`src/rtl/ahb_cmd_master.sv`:
```
// ahb_cmd_master: buffers read/write commands in a small FIFO and runs them one at a
// time as single AHB transfers with a pulse-select handshake and a response timeout.
module ahb_cmd_master #(
    parameter int FIFO_DEPTH = 4,
    parameter int TIMEOUT    = 16
) (
    input  logic        hclk,
    input  logic        hresetn,
    input  logic        cmd_valid,
    output logic        cmd_ready,
    input  logic        cmd_write,
    input  logic [31:0] cmd_addr,
    input  logic [31:0] cmd_wdata,
    output logic        rsp_valid,
    output logic [31:0] rsp_rdata,
    output logic        rsp_err,
    output logic        busy,
    output logic        hsel,
    output logic [31:0] haddr,
    output logic        hwrite,
    output logic        hready,
    output logic [31:0] hwdata,
    input  logic        hreadyout,
    input  logic [31:0] hrdata
);
    localparam int PW = $clog2(FIFO_DEPTH);
    localparam int CW = $clog2(TIMEOUT);
    localparam logic [1:0] IDLE = 2'd0, ADDR = 2'd1, WAIT = 2'd2, RESP = 2'd3;

    logic [64:0]   mem_q [FIFO_DEPTH];
    logic [PW:0]   wr_ptr_q, wr_ptr_d, rd_ptr_q, rd_ptr_d;
    logic [1:0]    state_q, state_d;
    logic [CW-1:0] cnt_q, cnt_d;
    logic          hsel_q, hsel_d, hready_q, hready_d, hwrite_q, hwrite_d;
    logic [31:0]   haddr_q, haddr_d, hwdata_q, hwdata_d;
    logic          rsp_valid_q, rsp_valid_d, rsp_err_q, rsp_err_d;
    logic [31:0]   rsp_rdata_q, rsp_rdata_d;
    logic [64:0]   head;
    logic          full, empty, push, pop, timed_out;

    assign head      = mem_q[rd_ptr_q[PW-1:0]];
    assign empty     = wr_ptr_q == rd_ptr_q;
    assign full      = (wr_ptr_q[PW] != rd_ptr_q[PW]) && (wr_ptr_q[PW-1:0] == rd_ptr_q[PW-1:0]);
    // gated by hresetn so the requester sees not-ready for the whole reset window
    assign cmd_ready = hresetn && !full;
    assign push      = cmd_valid && cmd_ready;
    assign pop       = !empty && (state_q == IDLE || state_q == RESP);
    assign busy      = state_q != IDLE || !empty;
    assign timed_out = cnt_q == CW'(TIMEOUT - 1);

    assign hsel      = hsel_q;
    assign haddr     = haddr_q;
    assign hwrite    = hwrite_q;
    assign hready    = hready_q;
    assign hwdata    = hwdata_q;
    assign rsp_valid = rsp_valid_q;
    assign rsp_rdata = rsp_rdata_q;
    assign rsp_err   = rsp_err_q;

    always_comb begin
        wr_ptr_d    = wr_ptr_q + (PW+1)'(push);
        rd_ptr_d    = rd_ptr_q + (PW+1)'(pop);
        state_d     = state_q;
        cnt_d       = cnt_q;
        hsel_d      = 1'b0;
        hready_d    = 1'b0;
        haddr_d     = pop ? head[63:32] : haddr_q;
        hwrite_d    = pop ? head[64]    : hwrite_q;
        hwdata_d    = pop ? head[31:0]  : hwdata_q;
        rsp_valid_d = 1'b0;
        rsp_err_d   = 1'b0;
        rsp_rdata_d = '0;
        case (state_q)
            IDLE, RESP: begin
                state_d  = pop ? ADDR : IDLE;
                hsel_d   = pop;
                hready_d = pop;
            end
            ADDR: begin
                state_d  = WAIT;
                cnt_d    = '0;
                hready_d = 1'b1;
            end
            default: begin
                if (hreadyout || timed_out) begin
                    state_d     = RESP;
                    rsp_valid_d = 1'b1;
                    rsp_err_d   = !hreadyout;
                    rsp_rdata_d = (hreadyout && !hwrite_q) ? hrdata : '0;
                end else begin
                    cnt_d    = cnt_q + CW'(1);
                    hready_d = 1'b1;
                end
            end
        endcase
    end

    always_ff @(posedge hclk or negedge hresetn) begin
        if (!hresetn) begin
            wr_ptr_q    <= '0;
            rd_ptr_q    <= '0;
            state_q     <= IDLE;
            cnt_q       <= '0;
            hsel_q      <= 1'b0;
            hready_q    <= 1'b0;
            haddr_q     <= '0;
            hwrite_q    <= 1'b0;
            hwdata_q    <= '0;
            rsp_valid_q <= 1'b0;
            rsp_err_q   <= 1'b0;
            rsp_rdata_q <= '0;
        end else begin
            wr_ptr_q    <= wr_ptr_d;
            rd_ptr_q    <= rd_ptr_d;
            state_q     <= state_d;
            cnt_q       <= cnt_d;
            hsel_q      <= hsel_d;
            hready_q    <= hready_d;
            haddr_q     <= haddr_d;
            hwrite_q    <= hwrite_d;
            hwdata_q    <= hwdata_d;
            rsp_valid_q <= rsp_valid_d;
            rsp_err_q   <= rsp_err_d;
            rsp_rdata_q <= rsp_rdata_d;
        end
    end

    always_ff @(posedge hclk) begin
        if (push) mem_q[wr_ptr_q[PW-1:0]] <= {cmd_write, cmd_addr, cmd_wdata};
    end
endmodule

```
`config.mk`:
```
export PLATFORM = ihp-sg13g2
export DESIGN_NAME = ahb_cmd_master
export DESIGN_NICKNAME = d
export VERILOG_FILES = /design/src/rtl/ahb_cmd_master.sv
export SDC_FILE = /design/constraint.sdc
export NUM_CORES = 1
export LEC_CHECK = 0
export ABC_AREA = 1
export ABC_CLOCK_PERIOD_IN_PS = 1150
export BUFFER_PORTS_ARGS = -buffer_cell sg13g2_buf_4
export CORE_ASPECT_RATIO = 0.8
export CORE_UTILIZATION = 53
export DETAILED_ROUTE_END_ITERATION = 16
export GPL_ROUTABILITY_DRIVEN = 0
export PLACE_DENSITY = 0.79
export SYNTH_ARGS = -nofsm -noshare
export SYNTH_HDL_FRONTEND = slang
export SYNTH_SLANG_ARGS = --single-unit
```
`constraint.sdc`:
```
create_clock -name hclk -period 1.15 [get_ports hclk]
set_input_delay 0.23 -clock hclk [delete_from_list [all_inputs] [get_ports hclk]]
set_output_delay 0.23 -clock hclk [all_outputs]
set_load 0.02 [all_outputs]
```
# After elaboration in Yosys (flattened, before gate mapping)
# Memories as Yosys holds them, arrays and structs flattened. A register that Yosys moved wholly into a read port is not among the register bits.
# Index checks and enable logic that the tools add are counted.
# word_totals
reg_bits	48
mem_bits_rw	260
elab_cells	57
in_bits	101
out_inout_bits	103
memories	1
# mem_list
memory	words	width	rd	rd_clocked_by_memory_dff	write_ports	line_no	source
mem_q	4	65	1	1	1	30	logic [64:0] mem_q [FIFO_DEPTH];
# op_classes
n_reduce_logical	19
eq_ne	7
n_bitwise	1
n_addsub	3
n_mux	17
# op_table
operator	count
32-bit 2-to-1 mux	3
1-bit 2-to-1 mux	9
4-bit one-hot mux with 2 select lines	1
3-bit by 1-bit adder with 3-bit output	2
1-bit logical AND	5
1-bit zero test	5
4-bit by 1-bit adder with 4-bit output, second input constant	1
4-bit == test, second input constant	1
4-bit 2-to-1 mux	1
2-bit one-hot mux with 2 select lines	1
3-bit == test	1
1-bit logical OR	3
3-bit nonzero test	1
3-bit OR reduction	1
2-bit by 1-bit == test with 1-bit output, second input constant	1
2-bit == test	1
2-bit == test, second input constant	1
2-bit zero test	1
2-bit 2-to-1 mux	1
2-bit by 1-bit inequality test with 1-bit output, second input constant	1
1-bit one-hot mux with 2 select lines	1
2-bit AND reduction	1
2-bit nonzero test	1
2-bit OR reduction	1
other kinds (2)	2

# Depth between registers and ports, before layout
# Gate-level depths: netlist of the first run.
# depth
word_depth	7
depth_mapped	11

# Least setup slack after synthesis of the first run
# OpenSTA, ideal clock, no wires.
# synth_timing
path_type	register to register
from	register wr_ptr_q[1]
to	memory mem_q[0][55]
stages_incl_launch_ff	11
synth_period_minus_slack_ps	1133
arrival_ps	1014
required_ps	1031
path_slack_ps	17
cell_sequence	dfrbpq_1 buf_8 xnor2_1 nand3_1 nand3_1 nor2_2 buf_8 buf_16 buf_16 nand3_1 nand2_1
# synth_via
elab_chain_cells	7
# synth_rtl
element	line_no	source
start, declared	31	logic [PW:0] wr_ptr_q, wr_ptr_d, rd_ptr_q, rd_ptr_d;
start signal, assigned	113	wr_ptr_q <= wr_ptr_d;
2-bit == test	43	assign full = (wr_ptr_q[PW] != rd_ptr_q[PW]) && (wr_ptr_q[PW-1:0] == rd_ptr_q[PW-1:0]);
1-bit logical AND	43	
1-bit zero test	45	assign cmd_ready = hresetn && !full;
1-bit logical AND	45	
1-bit logical AND	46	assign push = cmd_valid && cmd_ready;
1-bit 2-to-1 mux	129	if (push) mem_q[wr_ptr_q[PW-1:0]] <= {cmd_write, cmd_addr, cmd_wdata};
1-bit 2-to-1 mux (implied by the code)	129	
end, declared	30	
# Several ways; a longest one is shown, not always the timed one.

# Worst setup path after layout of the first run
# layout_timing
from	register rd_ptr_q[0]
to	memory mem_q[2][2]
# layout_via
elab_chain_cells	7
# layout_rtl
element	line_no	source
start, declared	31	
start signal, assigned	114	rd_ptr_q <= rd_ptr_d;
2-bit == test	43	
1-bit logical AND	43	
1-bit zero test	45	
1-bit logical AND	45	
1-bit logical AND	46	
1-bit 2-to-1 mux	129	
1-bit 2-to-1 mux (implied by the code)	129	
# Every way passes these cells.

==> results by group, run 1 <==
Finish
  • # diodes: 0
  • Multi-input logic area: 12,300 sq um
  • Layout net count: 2,702
  • Share of post-route cells with drive strength above 1: 0.331
  • Number of fillers in the final layout: 2,126
  • Fin area: 45,200 sq um
  • FF/Latch Area: 18,300 sq um
  • Layout area overhead: 40.4%

Worst setup path
  • Req. time, crit path: 1.35 ns
  • Buf/Inv on CP: 4
  • CP Class: flip-flop to flip-flop
  • CP max-delay cell: dfrbpq_2
  • Crit-path max FO: 5
  • Crit path DAT: 1.67 ns
  • Slowest stage delay, CP: 0.19 ns
  • Cell Chain, Critical Path: xnor2_1, nand2_2, buf_1, nor2b_2, nor3_2, nand3_1, buf_2, buf_8, buf_1, nand2_1, nand2_1
  • Critical path startpoint category: flip-flop
  • Crit path max-delay family: simple AND/OR/NAND/NOR gates
  • Type of element capturing the critical path: flip-flop

STA
  • Final period utilization: 1.28
  • Clock skew: 0.00926 ns
  • Max-fanout violation count: 0
  • Final setup violation count: 334
  • Fin. Hold Viols: 0
  • Worst-Margin Slew: 0.269 ns
  • Slew Limit Headroom: 0.893
  • Setup TNS Final: -72.10 ns
  • Setup ws final: -0.321 ns
  • Hold_ws: 0.0513 ns
  • Fmax achieved: 680 MHz
  • RSZ-0062 raised after global routing: true
  • Final min period: 1.47 ns
  • Max-slew violations: 0

Clock tree
  • CTS Buffer Depth: 3
  • CTS clock-pin slew for the worst setup and hold paths: 0.03 ns
  • Hold_buf cts: 0
  • Skew-Pair Late Insertion Delay: 0.33 ns
  • CTS Buf Count: 56
  • CTS tree: built
  • Number of H-tree levels: 3
  • Clk root buf: buf_8
  • CTS Sinks: 373

Yosys
  • Count of different cell masters after synthesis: 26
  • Synth warn: 1
  • Mean area per synthesized cell: 17.0 sq um
  • Area of the mapped netlist: 32,200 sq um
  • Yosys top cell by area: dfrbpq_1
  • Mapped Cells: 1,891
  • Post-synthesis sequential area ratio: 0.567
  • Yosys reg bits: 373
  • Most used DFF post-synth: dfrbpq_1
  • Post-synth top area share: 0.567
  • Top cells by area, synth: dfrbpq_1 57%, nand2_1 12%, nand3_1 7.5%, o21ai_1 5.5%, mux2_1 3.6%

Placement
  • Post-DP HPWL: 50,400 microns
  • Port-buffer cells: 203
  • DP Area: 38,400 sq um

Power
  • Peak VDD IR: 30.5 mV
  • Lkg Pwr: 1380 nW
  • PD cells: 1370 nW/um^2

Die
  • Die Y: 256 microns
  • IO Count: 204
  • # Taps: 0
  • # rows: 57
  • Die area: 79,400 sq um
  • Die W: 311 microns
  • Total core area: 59,300 sq um
  • Initial core utilization: 0.544

Hold path
  • Worst Hold Class: input pin to flip-flop

Global route
  • First-pass GRT wire length: 102,000 microns
  • Number of global-route vias before repair: 14,698
  • GRT overflow: 0
  • Largest net degree at the start of global routing: 9
  • Total GRT Usage: 0.106
  • Initial antenna violation count: 0

Routing
  • Metal3 WL: 30,500 microns
  • Final ANT Viol Nets: 0
  • Detailed Route WL: 76,500 microns
  • DRT Metal2 WL: 40,800 microns
  • DRC viols: 0
  • Routed vias/inst: 6.01
  • Vias: 15,634
  • Initial DRC Count: 1,167
  • Routed WL per cell: 29.4 microns
  • DRT Pass-1 Iters: 4
  • Max layer used: Metal5
  • Metal4 WL: 5230 microns

Flow run
  • Max cap viols: 0

Status
  • Failing checks: setup timing
  • Status: complete, but fails checks
[sequential cells by signal (all words and copies together) (netlist names)]
name       flops
cnt_q          4
haddr         32
hready         1
hsel           1
hwdata        32
hwrite         1
mem_q        260
rd_ptr_q       3
rsp_err        1
rsp_rdata     32
rsp_valid      1
state_q        2
wr_ptr_q       3
[power breakdown]
group / total (W) / internal (W) / switching [W]
clock network: 0.0104 / 0.00667 / 0.00374
logic: 0.0237 / 0.0124 / 0.0113
registers: 0.0280 / 0.0255 / 0.00247
[worst paths after layout]
path                                              from                endpoint  slack [ns]  cells after the start
worst max-delay path             rd_ptr_q[0]$_DFF_PN0_   mem_q[2][2]$_DFFE_PP_       -0.32                     11
worst min-delay path                         hreadyout       rsp_err$_DFF_PN0_        0.05                      2
worst max register to register   rd_ptr_q[0]$_DFF_PN0_   mem_q[2][2]$_DFFE_PP_       -0.32                     11
worst min register to register  mem_q[2][30]$_DFFE_PP_  mem_q[2][30]$_DFFE_PP_        0.28                      2
max in group asynchronous                      hresetn  rsp_rdata[9]$_DFF_PN0_        0.33                      4
min in group asynchronous                      hresetn  state_q[1]$_DFFE_PN0P_        0.27                      2
[cells in the final DEF, fill, tap and decap left out, types with 5 or more instances in the layout]
master	count
dfrbpq_1	368
buf_16	128
buf_1	137
buf_8	74
nand2_1	143
nand3_1	267
buf_4	217
nor3_1	33
o21ai_1	197
a21oi_1	68
tiehi	260
inv_1	113
nand2_2	386
buf_2	44
nor2_1	77
mux2_1	64
xnor2_1	7
dfrbpq_2	5
[routing by layer]
layer,vias to the layer above,global-route usage
Metal5,-,0
Metal3,715,0.165
Metal4,2,0.000162
Metal2,7241,0.269
Metal1,7676,-
[kinds of logic after synthesis]
kind of cell           after synthesis  share of synthesized area
buffers and inverters              263                     0.0934
AO/OA/AOI/OAI                      267                     0.0752
other                                1                   0.000225
flip-flops                         373                      0.567
AND/OR/NAND/NOR                    915                      0.224
multiplexers                        64                     0.0360
XOR/XNOR                             8                    0.00360
[metrics by stage]
stage / setup slack [ns] / util / power, W / std cells
3_5_place_dp: -0.163 / 0.647 / 0.0460 / 2491
5_1_grt: -0.410 / 0.763 / 0.0645 / 2601
4_1_cts: -0.245 / 0.694 / 0.0567 / 2561
3_3_place_gp: -0.0931 / 0.647 / 0.0453 / 2490
2_1_floorplan: 0.0173 / - / 0.0382 / 2150
6_report: -0.321 / 0.763 / 0.0620 / 2601
[layout make-up]
cell class,instances,share of cell area
Tie cell,260,0.0417
Multi-Input combinational cell,1254,0.273
Sequential cell,373,0.404
Timing Repair Buffer,542,0.214
Clock buffer,58,0.0534
Inverter,114,0.0138
[timing repair]
action                                  CTS  global route
pin swaps                                44            78
endpoints found under the setup margin  289           334
setup buffers                            26            41
gates resized for setup                  34           569
[cell usage after synthesis (13+ instances only)]
cell      count
nor2_1       77
nand3_1     267
buf_2        13
dfrbpq_1    373
inv_1       114
mux2_1       64
a21oi_1      69
nor3_1       33
buf_1        74
buf_4        18
nand2_1     528
buf_16       20
o21ai_1     197
buf_8        24
Note: power is estimated with default switching activity, not from simulation.
==> inputs of run 2 (changes only) <==
==> constraint.sdc (replaced) <==
create_clock -name hclk -period 1.15 [get_ports hclk]
set_input_delay 0.1725 -clock hclk [delete_from_list [all_inputs] [get_ports hclk]]
set_output_delay 0.1725 -clock hclk [all_outputs]
set_load 0.02 [all_outputs]
==> run 2 against run 1 <==
The run still ends with setup timing unresolved. Core utilization rose by 1.5 points. Power is 0.83% higher. First-iteration DRC count rose by 30%. Flip-flop and latch count unchanged. Sequential share of layout area is 0.80 points lower. Critical endpoint is now mem_q[0][5]$_DFFE_PP_.
==> results by group, run 2 (synthesis results as in run 1) <==
Clock tree
  • CTS tree: built
  • Skew-Pair Late Insertion Delay: 0.34 ns (about the same)
  • CTS clock-pin slew for the worst setup and hold paths: 0.03 ns (about the same)
  • Clk root buf: buf_8
  • CTS Sinks: 373 (unchanged)
  • CTS Buffer Depth: 3 (unchanged)
  • CTS Buf Count: 56 (unchanged)
  • Number of H-tree levels: 3 (unchanged)

Die
  • Total core area: 59,300 sq um (unchanged)
  • Die W: 311 microns (unchanged)
  • IO Count: 204 (unchanged)
  • Die area: 79,400 sq um (unchanged)
  • # rows: 57 (unchanged)
  • Initial core utilization: 0.544 (unchanged)
  • # Taps: 0 (unchanged)
  • Die Y: 256 microns (unchanged)

Finish
  • Max reg flops: 260 (unchanged)
  • Fin cells: 2,652 (+2.0%)
  • Commonest non-fill, non-tap cell in the layout: dfrbpq_1
  • Share of post-route cells with drive strength above 1: 0.305 (-0.0260)
  • Number of fillers in the final layout: 1,985 (-6.6%)
  • # diodes: 0 (unchanged)
  • Multi-input logic area: 12,100 sq um (-2.0%)
  • Layout area overhead: 43.2%
  • Fin area: 46,100 sq um (+2.0%)
  • FF/Latch Area: 18,300 sq um (about the same)
  • Layout net count: 2,753 (+1.9%)
  • Most frequent cells in the layout: 369 x dfrbpq_1, 314 x nand2_2, 267 x nand3_1

Global route
  • GRT overflow: 0 (unchanged)
  • Initial antenna violation count: 0 (unchanged)
  • Total GRT Usage: 0.113 (+0.00705)
  • First-pass GRT wire length: 108,000 microns (+6.0%)
  • Largest net degree at the start of global routing: 9 (unchanged)
  • Number of global-route vias before repair: 15,409 (+4.8%)

Flow run
  • Max cap viols: 0 (unchanged)

Worst setup path
  • Req. time, crit path: 1.35 ns (about the same)
  • RR Endpoint: mem_q[0][5]$_DFFE_PP_
  • CP Class: flip-flop to flip-flop
  • R2R Path Start: wr_ptr_q[1]$_DFF_PN0_
  • Crit path DAT: 1.73 ns (+0.06 ns)
  • Cells on worst reg2reg path: 12 (+1)
  • R2R Setup Slk: -0.38 ns (-0.06 ns)
  • Type of element capturing the critical path: flip-flop
  • Crit-path max FO: 8 (+3)
  • Critical path startpoint category: flip-flop

STA
  • Setup TNS Final: -85.64 ns (-13.54 ns)
  • Max-fanout violation count: 0 (unchanged)
  • Fin. Hold Viols: 0 (unchanged)
  • Clock skew: 0.0129 ns (+0.00366 ns)
  • Final setup violation count: 339 (+1.5%)
  • Final period utilization: 1.33 (+0.0520)
  • Max-slew violations: 0 (unchanged)
  • Slew Limit Headroom: 0.890 (-0.00274)
  • Fmax achieved: 653 MHz (-3.9%)
  • Worst-Margin Slew: 0.276 ns (+0.00688 ns)
  • Final min period: 1.53 ns (+0.0598 ns)
  • Setup ws final: -0.380 ns (-0.0598 ns)
  • RSZ-0062 raised after global routing: true

Power
  • Sw Ratio: 0.288 (+0.00626)
  • Peak VDD IR: 31.0 mV (+1.5%)
  • Psw: 0.0180 W (+3.1%)
  • Internal power: 0.0445 W (about the same)
  • Logic gate share of total power: 0.385 (+0.003)
  • Register share of total power: 0.446 (-0.005)
  • PD cells: 1360 nW/um^2 (-1.2%)
  • Lkg Pwr: 1360 nW (-1.4%)
  • Clock share of power: 0.169 (about the same)

Routing
  • Vias: 16,495 (+5.5%)
  • DRC viols: 0 (unchanged)
  • Initial DRC Count: 1,514 (+30%)
  • Final ANT Viol Nets: 0 (unchanged)
  • Detailed Route WL: 83,400 microns (+8.9%)
  • Metal3 WL: 32,500 microns (+6.5%)
  • DRT Metal2 WL: 44,400 microns (+8.8%)
  • Routed WL per cell: 31.4 microns (+6.8%)
  • Metal4 WL: 6370 microns (+22%)
  • Routed vias/inst: 6.22 (+3.5%)
  • DRT Pass-1 Iters: 5 (+1)

Hold path
  • Worst Hold Path EP: mem_q[1][54]$_DFFE_PP_
  • Worst Hold Class: input pin to flip-flop
  • Hold_sp: cmd_addr[22]
  • Hold Path Stages: 3 (+1)

Status
  • Status: complete, but fails checks
  • Failing checks: setup timing

Placement
  • Port-buffer cells: 203 (unchanged)
  • Placement Setup Slack: -0.228 ns (-0.0655 ns)
  • Placed insts: 2,492 (+0.040%)
  • DP Area: 38,400 sq um (about the same)
  • Post-DP HPWL: 50,600 microns (+0.50%)
## run 2: cell types whose count changed in the layout (fill, tap and decap cells not counted), moves of 5 or more
cell	previous run	this run
buf_1	137	126
buf_16	128	134
buf_2	44	49
buf_8	74	85
dlygate4sd3_1	0	44
nand2_1	143	215
nand2_2	386	314
## run 2: power groups by stage
stage | combinational [W] | sequential, W | clock [W]
after floorplan | 0.0107 | 0.0275 | 0
final | 0.0241 | 0.0279 | 0.0106
after global placement | 0.0180 | 0.0273 | 0
after detailed placement | 0.0186 | 0.0275 | 0
after CTS | 0.0203 | 0.0274 | 0.0104
after global routing | 0.0256 | 0.0282 | 0.0110
## run 2: cell type report
class                   instances  area share
clock buffers                  58      0.0523
inverters                     114      0.0136
multi-input cells            1254       0.262
flip-flops and latches        373       0.396
tie cells                     260      0.0409
repair buffers                593       0.235
## run 2: worst max-delay path by stage
stage                     startpoint                endpoint  slack, ns  cells after the start
6_report       wr_ptr_q[1]$_DFF_PN0_   mem_q[0][5]$_DFFE_PP_      -0.38                     12
5_1_grt        wr_ptr_q[1]$_DFF_PN0_                    busy      -0.48                      6
4_1_cts        rd_ptr_q[1]$_DFF_PN0_                    busy      -0.19                      6
3_5_place_dp   rd_ptr_q[0]$_DFF_PN0_    haddr[3]$_DFFE_PN0P_      -0.23                     10
3_3_place_gp   wr_ptr_q[1]$_DFF_PN0_  mem_q[3][42]$_DFFE_PP_      -0.06                      7
2_1_floorplan  wr_ptr_q[1]$_DFF_PN0_  mem_q[0][55]$_DFFE_PP_       0.02                     10
## run 2: what timing repair did
item,in CTS,in global routing
setup endpoints to repair,296,336
setup buffers,34,28
hold endpoints to repair,33,13
gates resized for setup,114,455
pin swaps,165,96
hold buffers,33,11
## run 2: critical path: stages, from the launching register on
cell      delay (ns)
dfrbpq_2        0.20
xnor2_1         0.18
nand2_2         0.07
buf_2           0.09
nor2b_2         0.04
nor3_2          0.11
buf_8           0.11
nand3_1         0.12
buf_2           0.16
buf_8           0.11
buf_16          0.08
nand2_2         0.03
nand2_1         0.09
## run 2: metal layers
layer	vias to the layer above	share of wire	global-route usage
Metal1	7757	-	-
Metal2	7834	0.53	0.289
Metal3	887	0.39	0.172
Metal4	17	0.076	0.00313
Metal5	-	0.0016	0
## run 2: metrics by stage
stage                util  total power [W]  hold WS (ns)
floorplan               -           0.0382         0.231
global placement    0.647           0.0453         0.273
detailed placement  0.648           0.0461         0.278
CTS                 0.724           0.0581     0.0000685
global route        0.778           0.0648      -0.00806
finish              0.778           0.0626        0.0244
==> inputs of run 3 (changes only) <==
--- a/config.mk
+++ b/config.mk
@@ -5,14 +5,13 @@
 export SDC_FILE = /design/constraint.sdc
 export NUM_CORES = 1
 export LEC_CHECK = 0
-export ABC_AREA = 1
 export ABC_CLOCK_PERIOD_IN_PS = 1150
 export BUFFER_PORTS_ARGS = -buffer_cell sg13g2_buf_4
 export CORE_ASPECT_RATIO = 0.8
-export CORE_UTILIZATION = 53
+export CORE_UTILIZATION = 45
 export DETAILED_ROUTE_END_ITERATION = 16
 export GPL_ROUTABILITY_DRIVEN = 0
-export PLACE_DENSITY = 0.79
+export PLACE_DENSITY = 0.69
 export SYNTH_ARGS = -nofsm -noshare
 export SYNTH_HDL_FRONTEND = slang
 export SYNTH_SLANG_ARGS = --single-unit
==> run 3 against run 2 <==
First-iteration DRC count is 80% lower. Via count fell by 47%. Hold slack gained 0.021 ns. Critical path type unchanged. Setup slack improved by 0.24 ns. Global-route usage fell by 3.6 points. The flow still finishes with violations (setup timing). Final area shrank 16%. Highest routed layer is now Metal4.
==> results by group, run 3 <==
Status
  • Status: complete, but fails checks
  • Failing checks: setup timing

Routing
  • DRT Pass-1 Iters: 4 (-1)
  • Detailed Route WL: 49,600 microns (-40%)
  • Metal3 WL: 23,400 microns (-28%)
  • Routed vias/inst: 5.68 (-8.6%)
  • Final ANT Viol Nets: 0 (unchanged)
  • Max layer used: Metal4
  • DRC viols: 0 (unchanged)
  • Initial DRC Count: 296 (-80%)
  • Routed WL per cell: 32.0 microns (+1.7%)
  • Metal4 WL: 134 microns (-98%)
  • Vias: 8,823 (-47%)
  • DRT Metal2 WL: 26,100 microns (-41%)

STA
  • Worst-Margin Slew: 0.293 ns (+0.0163 ns)
  • Final period utilization: 1.12 (-0.209)
  • Slew Limit Headroom: 0.883 (-0.00651)
  • Max-slew violations: 0 (unchanged)
  • Fmax achieved: 775 MHz (+19%)
  • RSZ-0062 raised after global routing: true
  • Setup ws final: -0.140 ns (+0.241 ns)
  • Fin. Hold Viols: 0 (unchanged)
  • Final min period: 1.29 ns (-0.241 ns)
  • Max-fanout violation count: 0 (unchanged)
  • Clock skew: 0.00623 ns (-0.00669 ns)
  • Final setup violation count: 272 (-20%)
  • Hold_ws: 0.0455 ns (+0.0211 ns)

Worst setup path
  • Crit-path max FO: 8 (unchanged)
  • Critical path startpoint category: flip-flop
  • CP Class: flip-flop to flip-flop
  • Cell Chain, Critical Path: xnor2_1, nand3b_1, buf_1, buf_1, nand4_1, buf_2, buf_8, buf_16, mux2_1
  • CP Capture Point: mem_q[0][14]$_DFFE_PP_
  • Crit path max-delay family: buffers and inverters
  • Slowest stage delay, CP: 0.19 ns (about the same)
  • Crit path DAT: 1.44 ns (-0.29 ns)
  • R2R Setup Slk: -0.14 ns (+0.24 ns)
  • R2R Path Start: rd_ptr_q[2]$_DFF_PN0_
  • Buf/Inv on CP: 5 (unchanged)
  • Req. time, crit path: 1.30 ns (-0.05 ns)
  • Crit path from: rd_ptr_q[2]$_DFF_PN0_
  • Most frequent CP cell: buf_1
  • CP Depth: 9 (-3)
  • RR Endpoint: mem_q[0][14]$_DFFE_PP_
  • CP max-delay cell: dfrbpq_2
  • Cells on worst reg2reg path: 9 (-3)
  • Type of element capturing the critical path: flip-flop

Power
  • Pwr Total: 0.0569 W (-9.0%)
  • Internal power: 0.0452 W (+1.4%)
  • Lkg Pwr: 1940 nW (+42%)
  • Logic gate share of total power: 0.310 (-0.075)
  • Peak VDD IR: 31.1 mV (+0.60%)
  • Sw Ratio: 0.207 (-0.0814)
  • Clock share of power: 0.193 (+0.024)
  • Register share of total power: 0.497 (+0.051)
  • PD cells: 1470 nW/um^2 (+8.7%)
  • Psw: 0.0118 W (-35%)

Global route
  • Largest net degree at the start of global routing: 9 (unchanged)
  • Total GRT Usage: 0.0772 (-0.0358)
  • Number of global-route vias before repair: 10,072 (-35%)
  • First-pass GRT wire length: 75,600 microns (-30%)
  • GRT overflow: 0 (unchanged)
  • Initial antenna violation count: 0 (unchanged)

Yosys
  • Post-synth top area share: 0.627 (+0.0593)
  • Most used DFF post-synth: dfrbpq_1
  • Synth warn: 1 (unchanged)
  • Top cells by area, synth: dfrbpq_1 63%, mux2_1 20%, mux4_1 8.5%, buf_16 3.4%, and2_1 1.1%
  • Count of different cell masters after synthesis: 29 (+12%)
  • Most frequent cell after synthesis: dfrbpq_1
  • Yosys reg bits: 373 (unchanged)
  • Mapped Cells: 927 (-51%)
  • Top cells by count, synth: 373 x dfrbpq_1, 325 x mux2_1, 65 x mux4_1, 34 x and2_1, 22 x buf_16
  • Area of the mapped netlist: 29,200 sq um (-9.5%)
  • Post-synthesis sequential area ratio: 0.627 (+0.0593)
  • Yosys top cell by area: dfrbpq_1
  • Mean area per synthesized cell: 31.5 sq um (+85%)

Die
  • # rows: 59 (+3.5%)
  • # Taps: 0 (unchanged)
  • IO Count: 204 (unchanged)
  • Die Y: 263 microns (+2.8%)
  • Die area: 84,000 sq um (+5.8%)
  • Initial core utilization: 0.460 (-0.0834)
  • Total core area: 63,400 sq um (+6.9%)
  • Die W: 320 microns (+2.9%)

Clock tree
  • Number of H-tree levels: 3 (unchanged)
  • Clk root buf: buf_16
  • Skew-Pair Late Insertion Delay: 0.27 ns (-0.07 ns)
  • CTS clock-pin slew for the worst setup and hold paths: 0.03 ns (about the same)
  • CTS Sinks: 373 (unchanged)
  • CTS tree: built
  • CTS Buf Count: 56 (unchanged)
  • CTS Buffer Depth: 3 (unchanged)

Finish
  • Layout area overhead: 32.5%
  • Most frequent cells in the layout: 371 x dfrbpq_1, 325 x mux2_1, 260 x tiehi
  • Share of post-route cells with drive strength above 1: 0.245 (-0.0598)
  • # diodes: 0 (unchanged)
  • Max reg flops: 260 (unchanged)
  • Layout net count: 1,653 (-40%)
  • Commonest non-fill, non-tap cell in the layout: dfrbpq_1

Hold path
  • Worst Hold Class: input pin to flip-flop

Placement
  • Post-DP HPWL: 37,200 microns (-26%)
  • Port-buffer cells: 203 (unchanged)

Flow run
  • Max cap viols: 0 (unchanged)
-- run 3: changes by cell type after synthesis, sizes merged, moves of 6 or more --
cell,previous run,this run
inv,114,8
nor2,79,5
nand2,529,3
nand4,1,7
mux4,0,65
nand3,267,4
mux2,64,325
buf,149,68
o21ai,197,5
a21oi,69,1
nor3,34,4
and2,0,34
-- run 3: how the worst min path moves through the flow --
stage	start	endpoint	slack, ns	depth (start not counted)
6_report	hrdata[23]	rsp_rdata[23]$_DFF_PN0_	0.05	2
5_1_grt	hrdata[2]	rsp_rdata[2]$_DFF_PN0_	0.0006	2
4_1_cts	hrdata[0]	rsp_rdata[0]$_DFF_PN0_	0.0003	2
3_5_place_dp	mem_q[0][48]$_DFFE_PP_	mem_q[0][48]$_DFFE_PP_	0.31	1
3_3_place_gp	mem_q[3][15]$_DFFE_PP_	mem_q[3][15]$_DFFE_PP_	0.31	1
2_1_floorplan	hreadyout	rsp_err$_DFF_PN0_	0.23	1
-- run 3: layout make-up --
| type | instances | area, sq um |
|---|---|---|
| clock buffer | 58 | 2610 |
| fill | 2807 | 24700 |
| inverter | 8 | 43.5 |
| multi-input combinational | 477 | 9260 |
| sequential | 373 | 18300 |
| tie | 260 | 1890 |
| timing repair buffer | 376 | 6570 |
-- run 3: timing repair --
item                                   in CTS  in global routing
endpoints found under the hold margin       0                  1
hold buffers                                0                  1
setup endpoints to repair                 308                349
gates resized for setup                    95                 31
setup buffers                              35                 11
pin swaps                                   6                  3
-- run 3: per-layer routing --
layer,vias up,GRT usage
Metal1,4747,-
Metal2,4048,0.179
Metal3,28,0.134
Metal4,0,0
Metal5,-,0
-- run 3: power groups by stage --
stage	clock network, W	logic, W	registers (W)
2_1_floorplan	0	0.0117	0.0283
3_5_place_dp	0	0.0161	0.0285
4_1_cts	0.0111	0.0171	0.0284
5_1_grt	0.0116	0.0188	0.0288
3_3_place_gp	0	0.0159	0.0284
6_report	0.0110	0.0177	0.0283
-- run 3: per-stage QoR --
step	TNS (ns)	setup slack, ns	std cells	util	area, sq um
2_1_floorplan	0	0.00195	1186	-	31000
3_3_place_gp	-21.90	-0.179	1461	0.542	34300
3_5_place_dp	-24.65	-0.183	1461	0.542	34300
4_1_cts	-18.06	-0.179	1540	0.605	38300
5_1_grt	-42.81	-0.239	1552	0.610	38600
6_report	-20.98	-0.140	1552	0.610	38600
-- run 3: cell families after synthesis --
group / count (synthesis) / share of synthesized area
compound gates: 8 / 0.00274
xor+xnor: 10 / 0.00498
buf+inv: 76 / 0.0561
flops: 373 / 0.627
mux: 390 / 0.287
other cells: 1 / 0.000249
simple gates: 69 / 0.0222
